`config.mk`:
```
export PLATFORM = ihp-sg13g2
export DESIGN_NAME = settle_timer
export DESIGN_NICKNAME = d
export VERILOG_FILES = /design/src/rtl/combo_check_pkg.sv /design/src/rtl/combo_truth_checker_settle_timer.sv
export SDC_FILE = /design/constraint.sdc
export NUM_CORES = 1
export LEC_CHECK = 0
export BUFFER_PORTS_ARGS = -buffer_cell sg13g2_buf_2
export CAP_MARGIN = 30
export CORE_AREA = 24 24 87 90
export CTS_CLUSTER_SIZE = 8
export DETAILED_ROUTE_END_ITERATION = 6
export DIE_AREA = 0 0 111 114
export GPL_ROUTABILITY_DRIVEN = 0
export PLACE_DENSITY_LB_ADDON = 0.15
export SLEW_MARGIN = 20
export SYNTH_ARGS = -nofsm -noshare
export SYNTH_HDL_FRONTEND = slang
export SYNTH_SLANG_ARGS = --single-unit
```
`constraint.sdc`:
```
create_clock -name clk -period 0.8 [get_ports clk]
set_input_delay 0.16 -clock clk [delete_from_list [all_inputs] [get_ports clk]]
set_output_delay 0.16 -clock clk [all_outputs]
set_load 0.05 [all_outputs]
```
`src/rtl/combo_check_pkg.sv`:
```
// ---------------------------------------------------------------------------
// combo_check_pkg
// Shared types and sizing constants for the combinational truth-table
// checker: the FSM state encoding, the number of input vectors walked,
// the vector index width and the width of the settle/mismatch counters.
// ---------------------------------------------------------------------------
package combo_check_pkg;

   // Checker FSM states
   typedef enum logic [1:0] {
      ST_IDLE   = 2'd0,
      ST_SETTLE = 2'd1,
      ST_SAMPLE = 2'd2,
      ST_DONE   = 2'd3
   } checkState_t;

   localparam int NUM_VECTORS = 8;
   localparam int VEC_W       = 3;
   localparam int CNT_W       = 4;

endpackage : combo_check_pkg

```
`src/rtl/combo_truth_checker_settle_timer.sv`:
```
// ---------------------------------------------------------------------------
// settle_timer
// Load/count/expire counter that measures how long the current input vector
// has been held. It restarts from zero on every vector change and raises
// o_expire during the last of SETTLE_CYCLES counting cycles.
//
// Ports
//   clk       in   rising-edge clock
//   rst_n     in   asynchronous active-low reset
//   i_load    in   clear the count (vector change / run start)
//   i_enable  in   count this cycle
//   o_expire  out  high on the final counting cycle
// ---------------------------------------------------------------------------
module settle_timer
   import combo_check_pkg::*;
#(
   parameter int SETTLE_CYCLES = 4
) (
   input  logic clk,
   input  logic rst_n,
   input  logic i_load,
   input  logic i_enable,
   output logic o_expire
);

   logic [CNT_W-1:0] r_count;
   logic             w_lastCycle;

   // The terminal count is SETTLE_CYCLES-1 because the count starts at zero
   // on the first held cycle. Legal SETTLE_CYCLES is 1..15, so it fits CNT_W.
   assign w_lastCycle = (r_count == CNT_W'(SETTLE_CYCLES - 1));
   assign o_expire    = i_enable && w_lastCycle;

   // Count while enabled, fold back to zero on expiry so the next vector
   // starts clean even if no explicit load arrives.
   always_ff @(posedge clk or negedge rst_n) begin
      if (!rst_n) begin
         r_count <= '0;
      end else if (i_load) begin
         r_count <= '0;
      end else if (i_enable) begin
         if (w_lastCycle) begin
            r_count <= '0;
         end else begin
            r_count <= r_count + 1'b1;
         end
      end
   end

endmodule : settle_timer

```
==> metrics, run 1 <==
remaining antenna violation count 0; highest fanout seen on the critical path 2; Final Skew 1.59 ps; # nets final 34; min setup slack post-route -38.5 ps; crit-path max cell delay 180 ps; Synth cell types 10; Startpoint Class flip-flop; unrepaired setup endpoints after global routing yes; clock sink count 4; number of I/O pins 5; clock slew seen by the registers of the worst setup and hold paths 30 ps; origin of the critical flop-to-flop path r_count[0]; sequential element share of the synthesized area between 50% and 60%; detailed-placement wirelength estimate 534 um; max-slew violations 0; cell type with the highest aggregate area in the netlist sg13g2_dfrbpq_1; Max-Cap Viols 0; area inside the core boundary 0.00380 mm^2; final critical delay including setup and external delays approximately 840 ps; Final Util 11.9%; tap cells 0; measured slew at the worst slew-check pin about 120 ps; count of endpoints failing hold in the final timing report 0; critical setup path kind flip-flop to output port; post-detailed-routing wire length 664 um; sequence of cells on the critical path nand3_1, nor3_2, buf_8; Post-Syn Area 334 um^2; Yosys reg bits 4; Hold Buf Count CTS 0; Max rail drop VDD 4.62 mV; nature of the critical path endpoint output port; cell with the biggest individual delay on the critical path sg13g2_dfrbpq_1; final setup vio count 1; first-pass GRT wire length ~990 um; Area growth syn-to-layout 35.3%; # diodes 0; endpoint of the worst hold-timing path r_count[2]; post-synthesis average cell area 19.6 um^2; DIE WIDTH 111 um; vias in the first global route approximately 150; Worst EP required ~640 ps; reg2reg setup slack 60 ps; GRT Metal3 Usage 2.13%; Max Clock Freq 1.19 GHz; Filler Cell Count 297; number of synthesis warnings 1; run status complete, but fails checks; count of vias placed by the detailed router 146; Crit Reg-Reg Endpoint r_count[2]; flip-flop count of the largest register after layout 4; count of cells along the worst register-to-register path 4; die area ~0.013 mm^2; worst min path class input port to flip-flop; worst hold path stage count 2; period utilization 105%; nets in the synthesized netlist 21; Metal4 Track Usage GR 0%; total grt overflow 0; violated checks setup timing; post-detailed-route wirelength per cell ~24 um; pins over their fanout limit 0; quantity of I/O buffers inserted on ports 4; floorplan row count 16; maximum number of pins on one net before global-route repair 5; post-layout power between 0.4 and 0.5 mW; top-area cell type share of the netlist area around three fifths; initial antenna violation count 0; data arrival time at the worst-slack endpoint between 600 and 700 ps; H-tree levels 1; worst slew margin relative to its limit a little over nine tenths; Total Routing Usage GR less than 1%; share of final-layout standard cells stronger than drive strength 1 between 30% and 40%; clock tree from TritonCTS done; First-pass DRT Iterations 2; power density cells 985 mW/mm^2; top post-synthesis cells by area sg13g2_dfrbpq_1 (59%), sg13g2_xor2_1 (8.7%), sg13g2_nor2_1 (6.5%); initial core utilization 8.78%; post-synthesis instance total 17; Biggest register r_count; maximum buffer depth of the clock tree 2; Seq. cell area 196 um^2; clock latency reported for the late side of the worst-skew pair between 100 and 150 ps; DRC violations left 0; Hold Crit Start i_load; Metal2 Use GR around 1.3%; detailed-route vias per instance 5.21; Die Height around 110 um; violation count after the first detailed-route iteration 2; biggest registers after layout r_count (4); Leak 209 nW; area of combinational cells with multiple inputs 149 um^2; clock buffer count from CTS 3; buffer cell driving the clock tree root sg13g2_buf_2; layer carrying the most global-route usage Metal3
-- kinds of logic (layout without fill, tap and decap cells) --
kind of cell / after synthesis / count (layout) / synth area share (%)
DFF: 4 / 4 / 58.7
buffers and inverters: 0 / 11 / 0
muxes: 1 / 1 / 5.43
xor gates and xnor gates: 3 / 3 / 13.0
and+or+nand+nor: 9 / 9 / 22.8
-- per-stage QoR --
stage | TNS [ps] | cells | area [um^2] | worst slack [ps] | hold slack [ps]
6_report | -38.5 | 28 | 452 | -38.5 | 162
3_3_place_gp | 0 | 25 | 406 | 6.64 | 309
4_1_cts | -43.0 | 28 | 448 | -43.0 | 160
3_5_place_dp | 0 | 25 | 406 | 29.0 | 310
2_1_floorplan | 0 | 17 | 341 | 29.2 | 213
5_1_grt | -99.6 | 28 | 452 | -87.0 | 172
-- report_power, final --
group	internal, mW	switching (mW)	total (mW)
logic	0.0155	0.0162	0.0317
clock network	0.0732	0.0557	0.129
registers	0.282	0.00223	0.284
total	0.370	0.0742	0.445
-- final cells by class --
cell class,instances,area share (%)
multi-input cells,13,32.9
flip-flops and latches,4,43.4
repair buffers,8,17.7
clock buffers,3,6.02
-- worst max-delay path by stage --
stage,cells past startpoint,from,slack (ps),end
3_5_place_dp,5,i_enable,30,r_count[2]
3_3_place_gp,5,i_enable,7,r_count[2]
6_report,3,r_count[0],-40,o_expire
5_1_grt,3,r_count[1],-90,o_expire
4_1_cts,3,r_count[0],-40,o_expire
2_1_floorplan,2,r_count[0],30,o_expire
-- layer usage --
layer / up-vias / routed length, um / part of all wire (%)
Metal1: 83 / - / -
Metal2: 63 / 232 / 35
Metal3: 0 / 431 / 65
Metal4: 0 / 0 / 0
Metal5: - / 0 / 0
-- critical path, delay by kind of cell (launching register included) --
family	cells	cell delay (ps)
simple gates	2	250
buf+inv	1	120
flops	1	180
-- placed cells by master, fill, tap and decap left out --
cell / synthesis / layout
sg13g2_buf_1: 0 / 4
sg13g2_buf_2: 0 / 6
sg13g2_buf_8: 0 / 1
sg13g2_dfrbpq_1: 4 / 4
sg13g2_mux2_1: 1 / 1
sg13g2_nand2_1: 1 / 1
sg13g2_nand3_1: 1 / 1
sg13g2_nand4_1: 1 / 1
sg13g2_nor2_1: 3 / 3
sg13g2_nor2b_1: 2 / 1
sg13g2_nor2b_2: 0 / 1
sg13g2_nor3_2: 0 / 1
sg13g2_xnor2_1: 1 / 1
sg13g2_xor2_1: 2 / 2
-- cell usage after synthesis --
cell type,n
sg13g2_mux2_1,1
sg13g2_nor3_1,1
sg13g2_dfrbpq_1,4
sg13g2_xnor2_1,1
sg13g2_nand3_1,1
sg13g2_nor2_1,3
sg13g2_nand4_1,1
sg13g2_nor2b_1,2
sg13g2_xor2_1,2
sg13g2_nand2_1,1
-- timing repair --
action,4_1_cts,5_1_grt
endpoints found under the setup margin,1,2
gates resized for setup,2,1
setup buffers,0,1
pin swaps,1,0
Note: power is estimated with default switching activity, not from simulation.
==> run 2: changes to the inputs <==
- BUFFER_PORTS_ARGS: -buffer_cell sg13g2_buf_2 -> -buffer_cell sg13g2_buf_1
==> run 2 against run 1 <==
Net effect: the run still ends with setup timing unresolved; design area fell by 2.0%; first-iteration DRC count rose to 9.0 times the previous value; largest power group unchanged; maximum frequency rose by 1.1%; largest cell class unchanged.
==> metrics, run 2 (same netlist as run 1, synthesis figures left out) <==
Post-Layout Cell Count 28 (unchanged); maximum buffer depth of the clock tree 2 (unchanged); violated checks setup timing (unchanged); Hold Crit Start i_load (unchanged); Crit Reg-Reg Endpoint r_count[2] (unchanged); reg2reg setup slack 50 ps (was 60 ps); number of I/O pins 5 (unchanged); pins over their fanout limit 0 (unchanged); CP startpoint r_count[1] (was r_count[0]); placed instance count 24 (was 25); initial core utilization 8.78% (unchanged); clock tree from TritonCTS done (unchanged); Final Util 11.6% (was 11.9%); Metal3 wire length 436 um (was 431 um); clock slew seen by the registers of the worst setup and hold paths 30 ps (about the same); first-pass GRT wire length 1070 um (was 993 um); floorplan row count 16 (unchanged); sum of Metal4 wire segment lengths after detailed routing 0 um (unchanged); DRC violations left 0 (unchanged); nature of the critical path endpoint output port (unchanged); worst slew margin relative to its limit 95.4% (was 95.2%); violation count after the first detailed-route iteration 18 (was 2); Total Routing Usage GR 0.929% (was 0.904%); Max-Cap Viols 0 (unchanged); maximum number of pins on one net before global-route repair 5 (unchanged); Startpoint Class flip-flop (unchanged); buffer cell driving the clock tree root sg13g2_buf_2 (unchanged); count of endpoints failing hold in the final timing report 0 (unchanged); run status complete, but fails checks (unchanged); detailed-route vias per instance 5.61 (was 5.21); Hold Buf Count CTS 0 (unchanged); Filler Cell Count 296 (was 297); detailed-placement wirelength estimate 518 um (was 534 um); setup TNS -29.5 ps (was -38.5 ps); highest fanout seen on the critical path 2 (unchanged); area inside the core boundary 0.00380 mm^2 (unchanged); post-detailed-route wirelength per cell 23.2 um (was 23.7 um); critical setup path kind flip-flop to output port (unchanged); Final Skew 0.435 ps (was 1.59 ps); flip-flop count of the largest register after layout 4 (unchanged); First-pass DRT Iterations 2 (unchanged); Worst EP required 640 ps (about the same); post-detailed-routing wire length 649 um (was 664 um); Biggest register r_count (unchanged); total grt overflow 0 (unchanged); endpoint of the worst hold-timing path r_count[2] (unchanged); worst hold path stage count 2 (unchanged); data arrival time at the worst-slack endpoint 670 ps (was 680 ps); final setup vio count 1 (unchanged); quantity of I/O buffers inserted on ports 4 (unchanged); share of final-layout standard cells stronger than drive strength 1 17.9% (was 32.1%); Final Cell Area 443 um^2 (was 452 um^2); clock buffer count from CTS 3 (unchanged); final critical delay including setup and external delays 830 ps (was 839 ps); period utilization 104% (was 105%); Max Clock Freq 1.21 GHz (was 1.19 GHz); unrepaired setup endpoints after global routing yes (unchanged); count of vias placed by the detailed router 157 (was 146); DIE WIDTH 111 um (unchanged); initial antenna violation count 0 (unchanged); most common library cell in the layout ignoring fill and taps sg13g2_buf_1 (was sg13g2_buf_2); Leak 210 nW (was 209 nW); clock latency reported for the late side of the worst-skew pair 140 ps (about the same); count of cells along the worst register-to-register path 4 (unchanged); origin of the critical flop-to-flop path r_count[1] (was r_count[0]); power density cells 988 mW/mm^2 (was 985 mW/mm^2); Max rail drop VDD 7.43 mV (was 4.62 mV); Die Height 114 um (unchanged); pre-CTS setup slack 25.3 ps (was 29.0 ps); # diodes 0 (unchanged); Area growth syn-to-layout 32.6% (was 35.3%); measured slew at the worst slew-check pin 116 ps (was 121 ps); standard cell area after detailed placement 408 um^2 (was 406 um^2); most frequent cells in the layout sg13g2_buf_1 (7), sg13g2_dfrbpq_1 (4), sg13g2_nor2_1 (3), sg13g2_buf_2 (3) (was sg13g2_buf_2 (6), sg13g2_buf_1 (4), sg13g2_dfrbpq_1 (4)); biggest registers after layout r_count (4) (unchanged); min setup slack post-route -29.5 ps (was -38.5 ps); worst min path class input port to flip-flop (unchanged); max-slew violations 0 (unchanged); remaining antenna violation count 0 (unchanged); clock sink count 4 (unchanged); H-tree levels 1 (unchanged); WL Metal2 213 um (was 232 um); vias in the first global route 190 (was 151); # nets final 34 (unchanged); tap cells 0 (unchanged); die area 0.0127 mm^2 (unchanged)
[run 2: per-layer routing]
metal / GRT usage (%) / vias to the layer above / part of all wire (%)
Metal4: 0 / 0 / 0
Metal1: - / 82 / -
Metal3: 2.16 / 0 / 67
Metal2: 1.43 / 75 / 33
Metal5: 0 / - / 0
[run 2: critical path, stage by stage, from the launching register on]
cell and delay, ps:
sg13g2_dfrbpq_1 180, sg13g2_nand3_1 120, sg13g2_nor3_2 110, sg13g2_buf_8 120
[run 2: worst max path at each step]
stage | to | slack (ps) | cells past startpoint
after global routing | o_expire | -130 | 3
after detailed placement | o_expire | 30 | 4
after floorplan | o_expire | 30 | 2
after CTS | o_expire | -50 | 3
after global placement | r_count[3] | 30 | 5
final | o_expire | -30 | 3
[run 2: report_power, final]
part / switching, mW / internal (mW)
sequential: 0.00238 / 0.282
combinational: 0.0164 / 0.0140
clock: 0.0496 / 0.0730
[run 2: stage by stage]
stage,hold WS [ps],total power [mW]
2_1_floorplan,213,0.300
4_1_cts,207,0.443
3_5_place_dp,343,0.317
5_1_grt,205,0.466
3_3_place_gp,343,0.317
6_report,207,0.437
[run 2: cell type report]
| class | instances | area, um^2 | area share, % |
|---|---|---|---|
| Timing Repair Buffer | 8 | 74.4 | 16.8 |
| Clock buffer | 3 | 27.2 | 6.15 |
| Sequential cell | 4 | 196 | 44.3 |
| Multi-Input combinational cell | 13 | 145 | 32.8 |
[run 2: repair_timing]
| item | CTS | global route |
|---|---|---|
| pin swaps | 1 | 1 |
| gates cloned | 0 | 0 |
| setup endpoints to repair | 1 | 2 |
| setup buffers | 1 | 1 |
| resized for setup | 0 | 0 |
==> run 3: changes to the inputs <==
- CORE_AREA: 24 24 87 90 -> 25 25 88 91
- DIE_AREA: 0 0 111 114 -> 0 0 113 116
==> run 3 against run 2 <==
Net effect: the flow still finishes with violations (setup timing); wire length decreased by 3.5%; total power down 0.35%; hold slack worse by 10 ps; utilization is 0.56 points lower; clock power about the same; count of clock-buffer cells in the layout is the same; register-to-register slack barely moved; critical endpoint unchanged.
==> metrics, run 3 (same netlist as run 1, synthesis figures left out) <==
biggest registers after layout r_count (4) (unchanged); worst slew margin relative to its limit 95.2% (was 95.4%); Max-Cap Viols 0 (unchanged); worst min path class input port to flip-flop (unchanged); number of I/O pins 5 (unchanged); violated checks setup timing (unchanged); H-tree levels 1 (unchanged); DRC violations left 0 (unchanged); detailed-route vias per instance 5.11 (was 5.61); total grt overflow 0 (unchanged); pre-CTS setup slack 25.5 ps (was 25.3 ps); Max Clock Freq 1.22 GHz (was 1.21 GHz); placed instance count 23 (was 24); setup TNS -18.7 ps (was -29.5 ps); buffer cell driving the clock tree root sg13g2_buf_2 (unchanged); detailed-placement wirelength estimate 497 um (was 518 um); clock tree from TritonCTS done (unchanged); nature of the critical path endpoint output port (unchanged); initial antenna violation count 0 (unchanged); Biggest register r_count (unchanged); Post-Layout Cell Count 28 (unchanged); share of final-layout standard cells stronger than drive strength 1 21.4% (was 17.9%); pins over their fanout limit 0 (unchanged); measured slew at the worst slew-check pin 120 ps (was 116 ps); final critical delay including setup and external delays 819 ps (was 830 ps); first-pass GRT wire length 1020 um (was 1070 um); Critical path buffers and inverters 1 (unchanged); unrepaired setup endpoints after global routing yes (unchanged); area inside the core boundary 0.00401 mm^2 (was 0.00380 mm^2); violation count after the first detailed-route iteration 2 (was 18); Hold Buf Count CTS 0 (unchanged); Worst EP required 640 ps (about the same); count of vias placed by the detailed router 143 (was 157); Die Height 116 um (was 114 um); clock latency reported for the late side of the worst-skew pair 140 ps (about the same); power density cells 981 mW/mm^2 (was 988 mW/mm^2); # nets final 34 (unchanged); critical setup path kind flip-flop to output port (unchanged); clock sink count 4 (unchanged); DIE WIDTH 113 um (was 111 um); clock buffer count from CTS 3 (unchanged); highest fanout seen on the critical path 2 (unchanged); final setup vio count 1 (unchanged); maximum number of pins on one net before global-route repair 5 (unchanged); floorplan row count 17 (was 16); post-detailed-routing wire length 626 um (was 649 um); remaining antenna violation count 0 (unchanged); Startpoint Class flip-flop (unchanged); initial core utilization 8.33% (was 8.78%); Max rail drop VDD 2.11 mV (was 7.43 mV); post-detailed-route wirelength per cell 22.4 um (was 23.2 um); Leak 222 nW (was 210 nW); data arrival time at the worst-slack endpoint 660 ps (was 670 ps); die area 0.0131 mm^2 (was 0.0127 mm^2); Filler Cell Count 310 (was 296); vias in the first global route 163 (was 190); sequence of cells on the critical path nand3_1, nor3_2, buf_8 (unchanged); run status complete, but fails checks (unchanged); count of endpoints failing hold in the final timing report 0 (unchanged); most common library cell in the layout ignoring fill and taps sg13g2_buf_1 (unchanged); Area growth syn-to-layout 33.2% (was 32.6%); tap cells 0 (unchanged); max-slew violations 0 (unchanged); clock slew seen by the registers of the worst setup and hold paths 30 ps (about the same); maximum buffer depth of the clock tree 2 (unchanged); Total Routing Usage GR 0.861% (was 0.929%); cell with the biggest individual delay on the critical path sg13g2_dfrbpq_2 (was sg13g2_dfrbpq_1); Final Skew 3.32 ps (was 0.435 ps); # diodes 0 (unchanged); First-pass DRT Iterations 2 (unchanged); quantity of I/O buffers inserted on ports 4 (unchanged); flip-flop count of the largest register after layout 4 (unchanged); category of cells accounting for the largest share of critical-path delay simple AND/OR/NAND/NOR gates (unchanged); period utilization 102% (was 104%); crit-path max cell delay 180 ps (about the same); min setup slack post-route -18.7 ps (was -29.5 ps); most frequent cells in the layout sg13g2_buf_1 (7), sg13g2_nor2_1 (3), sg13g2_buf_2 (3), sg13g2_dfrbpq_1 (3) (was sg13g2_buf_1 (7), sg13g2_dfrbpq_1 (4), sg13g2_nor2_1 (3), sg13g2_buf_2 (3))
## run 3: changes by cell type in the layout (fill, tap and decap cells not counted)
cell,before,now
sg13g2_dfrbpq_1,4,3
sg13g2_dfrbpq_2,0,1
## run 3: final cells by class
class	count	area (um^2)	area share (%)
timing repair buffer	8	74.4	16.7
clock buffer	3	27.2	6.12
multi-input combinational	13	145	32.7
sequential	4	198	44.5
## run 3: metal layers
layer,track usage [%],wire length (um),part of all wire [%]
Metal2,1.37,221,35
Metal3,1.99,405,65
Metal4,0,0,0
Metal5,0,0,0
## run 3: final timing paths
kind                                 start    endpoint  slack, ps  cells after the start
worst min-delay path                i_load  r_count[2]        200                      2
worst max register to register  r_count[1]  r_count[2]         60                      4
worst min register to register  r_count[3]  r_count[3]        370                      2
min in group asynchronous            rst_n  r_count[2]        270                      1
max in group asynchronous            rst_n  r_count[0]        500                      1
worst max-delay path            r_count[1]    o_expire        -20                      3
## run 3: report_power, final
part | internal (mW) | switching (mW) | total, mW
sequential | 0.283 | 0.00203 | 0.285
combinational | 0.0140 | 0.0162 | 0.0302
clock | 0.0730 | 0.0475 | 0.121
total | 0.370 | 0.0657 | 0.436
## run 3: what timing repair did
| item | in CTS | in global routing |
|---|---|---|
| gates cloned | 0 | 0 |
| endpoints found under the hold margin | 0 | 0 |
| endpoints found under the setup margin | 1 | 2 |
| setup buffers | 3 | 0 |
| resized for setup | 1 | 0 |
| pin swaps | 2 | 2 |
## run 3: metrics by stage
step	power [mW]	cell area [um^2]	hold slack (ps)	util, %
after CTS	0.440	452	195	11.3
after global routing	0.455	445	200	11.1
after floorplan	0.300	341	213	-
final	0.436	445	197	11.1
after detailed placement	0.315	401	342	10.0
after global placement	0.314	401	328	10.0
